File: src/rtl/pll_reset_pkg.sv
// pll_reset_pkg: shared state encodings, clock constant and defaults for PLL-qualified reset sequencing.
package pll_reset_pkg;

    localparam int unsigned CLK_HZ          = 60_000_000;
    localparam int unsigned HOLD_CYCLES_DEF = 1024;
    localparam int unsigned STAGE_GAP_DEF   = 16;
    localparam int unsigned SYNC_STAGES_DEF = 2;

    localparam logic [1:0] ST_WAIT_LOCK = 2'd0;
    localparam logic [1:0] ST_HOLD      = 2'd1;
    localparam logic [1:0] ST_SYS_UP    = 2'd2;
    localparam logic [1:0] ST_RUN       = 2'd3;

    function automatic int unsigned max_u(input int unsigned a, input int unsigned b);
        return (a > b) ? a : b;
    endfunction

endpackage

File: src/rtl/sync_bit.sv
// sync_bit: STAGES-deep single-bit synchronizer with asynchronous active-high clear.
module sync_bit #(
    parameter int unsigned STAGES = 2
) (
    input  logic clk,
    input  logic clr_i,
    input  logic d_i,
    output logic q_o
);

    logic [STAGES-1:0] sync_q;

    always_ff @(posedge clk or posedge clr_i) begin
        if (clr_i)
            sync_q <= '0;
        else
            sync_q <= {sync_q[STAGES-2:0], d_i};
    end

    assign q_o = sync_q[STAGES-1];

endmodule

File: src/rtl/pll_reset_sequencer.sv
// pll_reset_sequencer: staged lock-qualified sys/peripheral resets for the PLL clock domain,
// with sticky and counted lock-loss diagnostics.
module pll_reset_sequencer
    import pll_reset_pkg::*;
#(
    parameter int unsigned HOLD_CYCLES = HOLD_CYCLES_DEF,
    parameter int unsigned STAGE_GAP   = STAGE_GAP_DEF,
    parameter int unsigned SYNC_STAGES = SYNC_STAGES_DEF
) (
    input  logic       clk,
    input  logic       reset,
    input  logic       locked,
    input  logic       clear_lost,
    output logic       sys_reset,
    output logic       periph_reset,
    output logic       ready,
    output logic       lock_lost,
    output logic [7:0] lock_loss_count
);

    localparam int CW = $clog2(max_u(HOLD_CYCLES, STAGE_GAP)) + 1;
    localparam logic [CW-1:0] HOLD_LAST = CW'(HOLD_CYCLES - 1);
    localparam logic [CW-1:0] GAP_LAST  = CW'(STAGE_GAP - 1);

    logic          lk_s;
    logic          loss;
    logic [1:0]    state_q, state_d;
    logic [CW-1:0] cnt_q, cnt_d;
    logic          sys_reset_q, periph_reset_q, ready_q;
    logic          lock_lost_q, lock_lost_d;
    logic [7:0]    loss_cnt_q, loss_cnt_d;

    sync_bit #(.STAGES(SYNC_STAGES)) u_sync (
        .clk   (clk),
        .clr_i (reset),
        .d_i   (locked),
        .q_o   (lk_s)
    );

    // Lock loss takes priority over every count comparison; only SYS_UP/RUN losses are counted.
    always_comb begin
        state_d = ST_WAIT_LOCK;
        cnt_d   = '0;
        loss    = 1'b0;
        case (state_q)
            ST_WAIT_LOCK: state_d = lk_s ? ST_HOLD : ST_WAIT_LOCK;
            ST_HOLD: begin
                state_d = !lk_s ? ST_WAIT_LOCK : (cnt_q == HOLD_LAST) ? ST_SYS_UP : ST_HOLD;
                cnt_d   = (lk_s && cnt_q != HOLD_LAST) ? cnt_q + 1'b1 : '0;
            end
            ST_SYS_UP: begin
                loss    = !lk_s;
                state_d = !lk_s ? ST_WAIT_LOCK : (cnt_q == GAP_LAST) ? ST_RUN : ST_SYS_UP;
                cnt_d   = (lk_s && cnt_q != GAP_LAST) ? cnt_q + 1'b1 : '0;
            end
            ST_RUN: begin
                loss    = !lk_s;
                state_d = lk_s ? ST_RUN : ST_WAIT_LOCK;
            end
            default: state_d = ST_WAIT_LOCK;
        endcase
        loss_cnt_d  = (loss && loss_cnt_q != 8'hFF) ? loss_cnt_q + 8'd1 : loss_cnt_q;
        lock_lost_d = loss | (lock_lost_q & ~clear_lost);
    end

    always_ff @(posedge clk or posedge reset) begin
        if (reset) begin
            state_q        <= ST_WAIT_LOCK;
            cnt_q          <= '0;
            sys_reset_q    <= 1'b1;
            periph_reset_q <= 1'b1;
            ready_q        <= 1'b0;
            lock_lost_q    <= 1'b0;
            loss_cnt_q     <= 8'd0;
        end else begin
            state_q        <= state_d;
            cnt_q          <= cnt_d;
            sys_reset_q    <= (state_d == ST_WAIT_LOCK) || (state_d == ST_HOLD);
            periph_reset_q <= state_d != ST_RUN;
            ready_q        <= state_d == ST_RUN;
            lock_lost_q    <= lock_lost_d;
            loss_cnt_q     <= loss_cnt_d;
        end
    end

    assign sys_reset       = sys_reset_q;
    assign periph_reset    = periph_reset_q;
    assign ready           = ready_q;
    assign lock_lost       = lock_lost_q;
    assign lock_loss_count = loss_cnt_q;

endmodule
File: config.mk
export PLATFORM = asap7
export DESIGN_NAME = pll_reset_sequencer
export DESIGN_NICKNAME = d
export VERILOG_FILES = /design/src/rtl/pll_reset_pkg.sv /design/src/rtl/sync_bit.sv /design/src/rtl/pll_reset_sequencer.sv
export SDC_FILE = /design/constraint.sdc
export NUM_CORES = 1
export LEC_CHECK = 0
export ABC_AREA = 1
export BUFFER_PORTS_ARGS = -buffer_cell BUFx2_ASAP7_75t_R
export CORE_MARGIN = 3
export CORE_UTILIZATION = 25
export CORNER = BC
export CTS_CLUSTER_SIZE = 28
export DETAILED_ROUTE_END_ITERATION = 12
export PLACE_DENSITY = 0.48
export SLEW_MARGIN = 20
export SYNTH_ARGS = -nofsm -noshare
export SYNTH_HDL_FRONTEND = slang
export SYNTH_HIERARCHICAL = 1
export SYNTH_MINIMUM_KEEP_SIZE = 0
export SYNTH_SLANG_ARGS = --single-unit
File: constraint.sdc
# times in ps, capacitances in fF
create_clock -name clk -period 230 [get_ports clk]
set_input_delay 34.5 -clock clk [delete_from_list [all_inputs] [get_ports clk]]
set_output_delay 34.5 -clock clk [all_outputs]
set_load 1 [all_outputs]
==> flow_metrics.tcl, run 1 <==
set metrics [dict create \
    cts_num_sinks 27 \
    timing_hold_violations_final 0 \
    first_global_vias 1141 \
    final_max_slew_viol_count 0 \
    ys_top_cells_by_area "DFFASRHQNx1_ASAP7_75t_R (45%), NOR2x2_ASAP7_75t_R (8.3%), XOR2x2_ASAP7_75t_R (6.3%), NAND2x1_ASAP7_75t_R (5.8%), NOR2x1_ASAP7_75t_R (5.4%)" \
    dieHeight_um 15.5 \
    netlist_instances 149 \
    rows 34 \
    fin_worst_skew_ps 5.31 \
    post_cts_setup_buffer_count 0 \
    cp_common_cell "NOR2x2_ASAP7_75t_R" \
    achievable-frequency_mhz 4850 \
    mappedNetlistArea_um2 22.8 \
    timing.critical_path.slowest_cell_delay_ps 57 \
    cts_made_buffers 3 \
    crit_family "simple AND/OR/NAND/NOR gates" \
    period_share 0.896 \
    critical_path_class "reg2reg" \
    hp-class "in2async" \
    start_util 0.261 \
    max-vdd-ir-drop_v 0.00366 \
    ctsRootBufferMaster "BUFx2_ASAP7_75t_R" \
    initialDrtViolationCount 41 \
    flow.area_growth_from_synthesis_pct 19.8 \
    finish.utilization 0.313 \
    max_slew_margin 0.629 \
    endpoint_kind "register" \
    tritoncts "built" \
    overflow 0 \
    yosys_warnings 33 \
    p_sw_mw 0.115 \
    syn_area_per_cell_um2 0.153 \
    netlist_top_cells_count "DFFASRHQNx1_ASAP7_75t_R (27), INVx1_ASAP7_75t_R (27), NAND2x1_ASAP7_75t_R (15)" \
    dp_worst_setup_slack_ps 26.5 \
    power.internal_mw 0.162 \
    synth.top_cell.area_share 0.449 \
    finalCriticalPeriod_ps 206 \
    synth_seq_area_share 0.449 \
    outcome "finished clean" \
    route.detailed.vias_per_inst 4.56 \
    grt_pass1_wl_um 587 \
    worst_setup_start_kind "register" \
    grt.total_usage 0.0183 \
    ctsLongestPathBuffers 2 \
    standby_leakage_power_nw 11.7 \
    placed_area_um2 26.8 \
    io_buffers 15 \
    placed_cell_count 257 \
    pwr-share-comb 0.251 \
    die_area_um2 242 \
    route.antenna.remaining_nets 0 \
    final_layout_size_suffix_gt1_frac 0.321 \
    final-setup-viol-count 0 \
    finalHoldWorstSlack_ps 2.39 \
    holdBufCountCts 3 \
    cts_max_level 1 \
    totalPowerFinal_mw 0.277 \
    final.setup.tns_ps 0 \
    synth.lib_cells_used.distinct 24 \
    ys.flop_type "DFFASRHQNx1_ASAP7_75t_R" \
    rsz0062_at_grt "no" \
    switching_portion_of_total_power 0.415 \
    cts.reportedPaths.clkPinSlew_ps 34 \
    required_ps 256 \
    detail_route.wirelength_um 339 \
    gp_congestion 0.496 \
    clk_latency_ps 40 \
    finalInstanceArea_um2 27.3 \
    route.detailed.wl_per_inst_um 1.28 \
    floorplan_core_area_um2 87.2 \
    place_hpwl_um 276 \
    antenna_cells 0 \
    cts_resized 0 \
    seqPwrFrac 0.464 \
    synthArstFlopShare 1.00 \
    num-nets-final 201 \
    grt_start_max_net_pins 19 \
    synth-seq-cells 27 \
    chipWidth_um 15.5 \
    max_cap_violations 0 \
    clock_power_share 0.284 \
    cpMaxStageDelayCell "DFFASRHQNx1_ASAP7_75t_R" \
    cp_data_arrival_time_ps 232 \
    cp_cell_instances "NOR2x2, NAND2x2, NOR3x2, AOI21x1, NOR2x2, NOR2x1" \
    slew_of_the_pin_with_the_lowest_slew_margin_ps 119 \
    crit_buf_inv 0 \
    drcViolationCount 0 \
    top_level_ports 16 \
    power-per-cell-area_nw_per_um2 10200 \
    instances_no_fill 264 \
    dr.pass1.iters 3 \
    post-route-worst-setup-slack_ps 23.8 \
    route.vias.total 1205 \
    crit_path_max_fanout 11 \
    post-synth-top-area-cell "DFFASRHQNx1_ASAP7_75t_R" \
]
-- state kept, by name, summed over array words and instances, names as in the netlist --
register	cells
cnt_q	11
lock_loss_count	8
periph_reset	1
ready	1
lock_lost	1
state_q	2
u_sync/sync_q	2
sys_reset	1
-- routing by layer --
layer  share of wire  wire [um]  GRT usage  up-vias
M2              0.47        158     0.0452      664
M4             0.038         13    0.00786        9
M1                 -          -          -      504
M6                 0          0          0        0
M7                 0          0          0        -
M5             0.035         12    0.00407        0
M3              0.46        155     0.0321       28
-- area by class of cell --
cell class,count,area [um^2]
multi-input combinational,87,10.7
tap,68,1.98
sequential,27,10.2
inverter,32,1.52
clock inverter,1,0.0875
clock buffer,3,0.219
fill,420,59.9
tie,27,1.18
timing repair buffer,19,1.40
-- cells by family after synthesis --
| family | Yosys count | share of synthesized area |
|---|---|---|
| AO/OA/AOI/OAI | 16 | 0.0851 |
| XOR/XNOR | 13 | 0.0915 |
| buffers and inverters | 33 | 0.0781 |
| flip-flops | 27 | 0.449 |
| other | 2 | 0.00384 |
| AND/OR/NAND/NOR | 58 | 0.292 |
-- worst min-delay path, cell delays in order --
cell               delay (ps)
BUFx2_ASAP7_75t_R          10
BUFx2_ASAP7_75t_R          14
INVx3_ASAP7_75t_R           5
-- cells in the final DEF, fill, tap and decap left out, types with 2 or more instances in the layout --
cell / synthesis / layout
XOR2x2_ASAP7_75t_R: 9 / 9
AND2x2_ASAP7_75t_R: 3 / 3
INVx2_ASAP7_75t_R: 2 / 2
NOR2x2_ASAP7_75t_R: 13 / 13
XNOR2x2_ASAP7_75t_R: 4 / 4
NAND2x2_ASAP7_75t_R: 2 / 2
NOR2x1_ASAP7_75t_R: 14 / 14
INVx3_ASAP7_75t_R: 3 / 3
NOR3x1_ASAP7_75t_R: 3 / 3
BUFx2_ASAP7_75t_R: 0 / 21
NAND2x1_ASAP7_75t_R: 15 / 15
INVx1_ASAP7_75t_R: 27 / 27
TIEHIx1_ASAP7_75t_R: 2 / 27
NAND3x1_ASAP7_75t_R: 4 / 4
OAI21x1_ASAP7_75t_R: 4 / 4
DFFASRHQNx1_ASAP7_75t_R: 27 / 27
AOI21x1_ASAP7_75t_R: 9 / 9
-- path summary, 6_finish.rpt --
path                            slack [ps]        startpoint                to  depth (start not counted)
worst max-delay path                    24          cnt_q[0]         cnt_q[10]                          6
max in group asynchronous              136             reset          cnt_q[8]                          4
worst max register to register          24          cnt_q[0]         cnt_q[10]                          6
worst min-delay path                     2             reset  u_sync/sync_q[0]                          3
worst min register to register          35  u_sync/sync_q[0]  u_sync/sync_q[1]                          1
min in group clk                         3            locked  u_sync/sync_q[0]                          2
-- power by group through the flow --
| stage | clock, mW | sequential (mW) | combinational, mW |
|---|---|---|---|
| final | 0.0789 | 0.129 | 0.0698 |
| after global routing | 0.0865 | 0.130 | 0.0742 |
| after CTS | 0.0829 | 0.129 | 0.0704 |
| after detailed placement | 0 | 0.132 | 0.0694 |
| after global placement | 0 | 0.132 | 0.0694 |
| after floorplan | 0 | 0.131 | 0.0726 |
Power figures use the tool's default switching activity.
==> run 2: changes to the inputs <==
--- a/config.mk
+++ b/config.mk
@@ -7,12 +7,14 @@
 export LEC_CHECK = 0
 export ABC_AREA = 1
 export BUFFER_PORTS_ARGS = -buffer_cell BUFx2_ASAP7_75t_R
+export CELL_PAD_IN_SITES_DETAIL_PLACEMENT = 1
+export CELL_PAD_IN_SITES_GLOBAL_PLACEMENT = 2
 export CORE_MARGIN = 3
 export CORE_UTILIZATION = 25
 export CORNER = BC
 export CTS_CLUSTER_SIZE = 28
 export DETAILED_ROUTE_END_ITERATION = 12
-export PLACE_DENSITY = 0.48
+export PLACE_DENSITY = 0.61
 export SLEW_MARGIN = 20
 export SYNTH_ARGS = -nofsm -noshare
 export SYNTH_HDL_FRONTEND = slang
==> run 2 against run 1 <==
  * Clock power down 4.1%
  * Critical endpoint unchanged
  * Worst hold slack gained 0.085 ps
  * Sequential share of layout area about the same
  * Critical path depth did not move
  * First-iteration DRC count fell by 46%
  * Register-to-register slack better by 2 ps
  * Clock skew shrank 1.5 ps
  * Cell area is essentially flat
==> flow_metrics.tcl, run 2 (same netlist as run 1, synthesis figures left out) <==
set metrics [dict create \
    endpoint_kind "register" \
    chipWidth_um 15.5 \
    route.detailed.wl_per_inst_um 1.36 \
    rows 34 \
    num-nets-final 201 \
    cts_num_sinks 27 \
    cp_cell_instances "NOR2x2, NAND2x2, NOR3x2, AOI21x1, NOR2x2, NOR2x1" \
    start_util 0.261 \
    antenna_cells 0 \
    overflow 0 \
    floorplan_core_area_um2 87.2 \
    crit_family "simple AND/OR/NAND/NOR gates" \
    finalCriticalPeriod_ps 205 \
    timing_hold_violations_final 0 \
    final_layout_size_suffix_gt1_frac 0.321 \
    max_cap_violations 0 \
    r2r_start "cnt_q[0]" \
    fill_cells 492 \
    final-setup-viol-count 0 \
    cts_max_level 1 \
    worstReg2RegEnd "cnt_q[10]" \
    standby_leakage_power_nw 11.7 \
    leading_cell_types_in_the_layout_fill_and_taps_excluded "INVx1_ASAP7_75t_R (27), DFFASRHQNx1_ASAP7_75t_R (27), TIEHIx1_ASAP7_75t_R (27)" \
    outcome "finished clean" \
    achievable-frequency_mhz 4890 \
    ctsRootBufferMaster "BUFx2_ASAP7_75t_R" \
    crit_buf_inv 0 \
    drcViolationCount 0 \
    max_slew_margin 0.687 \
    dr.pass1.iters 2 \
    crit_path_max_fanout 11 \
    grt_pass1_wl_um 602 \
    top_register "cnt_q" \
    cts_made_buffers 3 \
    initialDrtViolationCount 22 \
    clk_latency_ps 38 \
    first_global_vias 1196 \
    cpMaxStageDelayCell "DFFASRHQNx1_ASAP7_75t_R" \
    route.antenna.remaining_nets 0 \
    finish.utilization 0.313 \
    dieHeight_um 15.5 \
    cp_common_cell "NOR2x2_ASAP7_75t_R" \
    hp-class "in2async" \
    timing.critical_path.slowest_cell_delay_ps 56 \
    flow.area_growth_from_synthesis_pct 19.8 \
    required_ps 256 \
    critical_path_class "reg2reg" \
    totalPowerFinal_mw 0.274 \
    detail_route.wirelength_um 360 \
    grt.total_usage 0.0191 \
    place_hpwl_um 292 \
    gp_congestion 0.494 \
    tritoncts "built" \
    rsz0062_at_grt "no" \
    fin_worst_skew_ps 3.81 \
    top_level_ports 16 \
    max-vdd-ir-drop_v 0.00239 \
    cts.reportedPaths.clkPinSlew_ps 33 \
    route.vias.total 1208 \
    cp_data_arrival_time_ps 230 \
    period_share 0.890 \
    grt_start_max_net_pins 16 \
    worst_setup_start_kind "register" \
    slew_of_the_pin_with_the_lowest_slew_margin_ps 100 \
    final_max_slew_viol_count 0 \
    route.detailed.vias_per_inst 4.58 \
    worst_r2r_path_depth 6 \
    finalHoldWorstSlack_ps 2.47 \
    final.setup.tns_ps 0 \
    r2r_setup_slack_ps 25 \
    die_area_um2 242 \
    power-per-cell-area_nw_per_um2 10000 \
    ctsLongestPathBuffers 2 \
    io_buffers 15 \
    largest_register_ff_count 11 \
    post_cts_setup_buffer_count 0 \
]
run 2: changes by cell type in the layout (fill, tap and decap cells not counted):
| cell | previous run | this run |
|---|---|---|
| BUFx2_ASAP7_75t_R | 21 | 22 |
| INVx4_ASAP7_75t_R | 1 | 0 |
run 2: routing by layer:
metal / track usage / vias up / routed length, um
M1: - / 504 / -
M2: 0.0442 / 672 / 169
M3: 0.0357 / 22 / 166
M4: 0.00769 / 10 / 10
M5: 0.00537 / 0 / 13
M6: 0 / 0 / 0
M7: 0 / - / 0
run 2: final cells by class:
| cell class | instances | area, um^2 | area share |
|---|---|---|---|
| inverter | 32 | 1.52 | 0.0556 |
| multi-input combinational | 87 | 10.7 | 0.392 |
| timing repair buffer | 19 | 1.40 | 0.0513 |
| tie | 27 | 1.18 | 0.0433 |
| clock buffer | 4 | 0.292 | 0.0107 |
| tap | 68 | 1.98 | 0.0726 |
| sequential | 27 | 10.2 | 0.375 |
run 2: timing repair:
item,in CTS,in global routing
hold endpoints to repair,4,0
hold buffers,3,0
resized for setup,0,0
run 2: worst min-delay path, delay by kind of cell:
family / cells / cell delay [ps]
buffers and inverters: 3 / 30
run 2: where the power goes:
part	internal [mW]	switching, mW
logic	0.0232	0.0467
clock network	0.0235	0.0522
registers	0.118	0.0107
run 2: how the worst max path moves through the flow:
stage                        start         to  slack (ps)  cells after the start
final                     cnt_q[0]  cnt_q[10]          25                      6
after floorplan           cnt_q[0]   cnt_q[0]          49                      7
after CTS                 cnt_q[0]  cnt_q[10]          25                      6
after global placement    cnt_q[0]  cnt_q[10]          31                      6
after detailed placement  cnt_q[0]  cnt_q[10]          28                      6
after global routing      cnt_q[0]   cnt_q[3]          15                      6
run 2: per-stage QoR:
stage	setup WS (ps)	cell area [um^2]	instances
6_report	25.4	27.3	264
5_1_grt	15.4	27.3	264
4_1_cts	24.8	27.3	264
3_5_place_dp	28.5	26.8	257
3_3_place_gp	31.5	26.8	257
2_1_floorplan	49.1	23.9	174
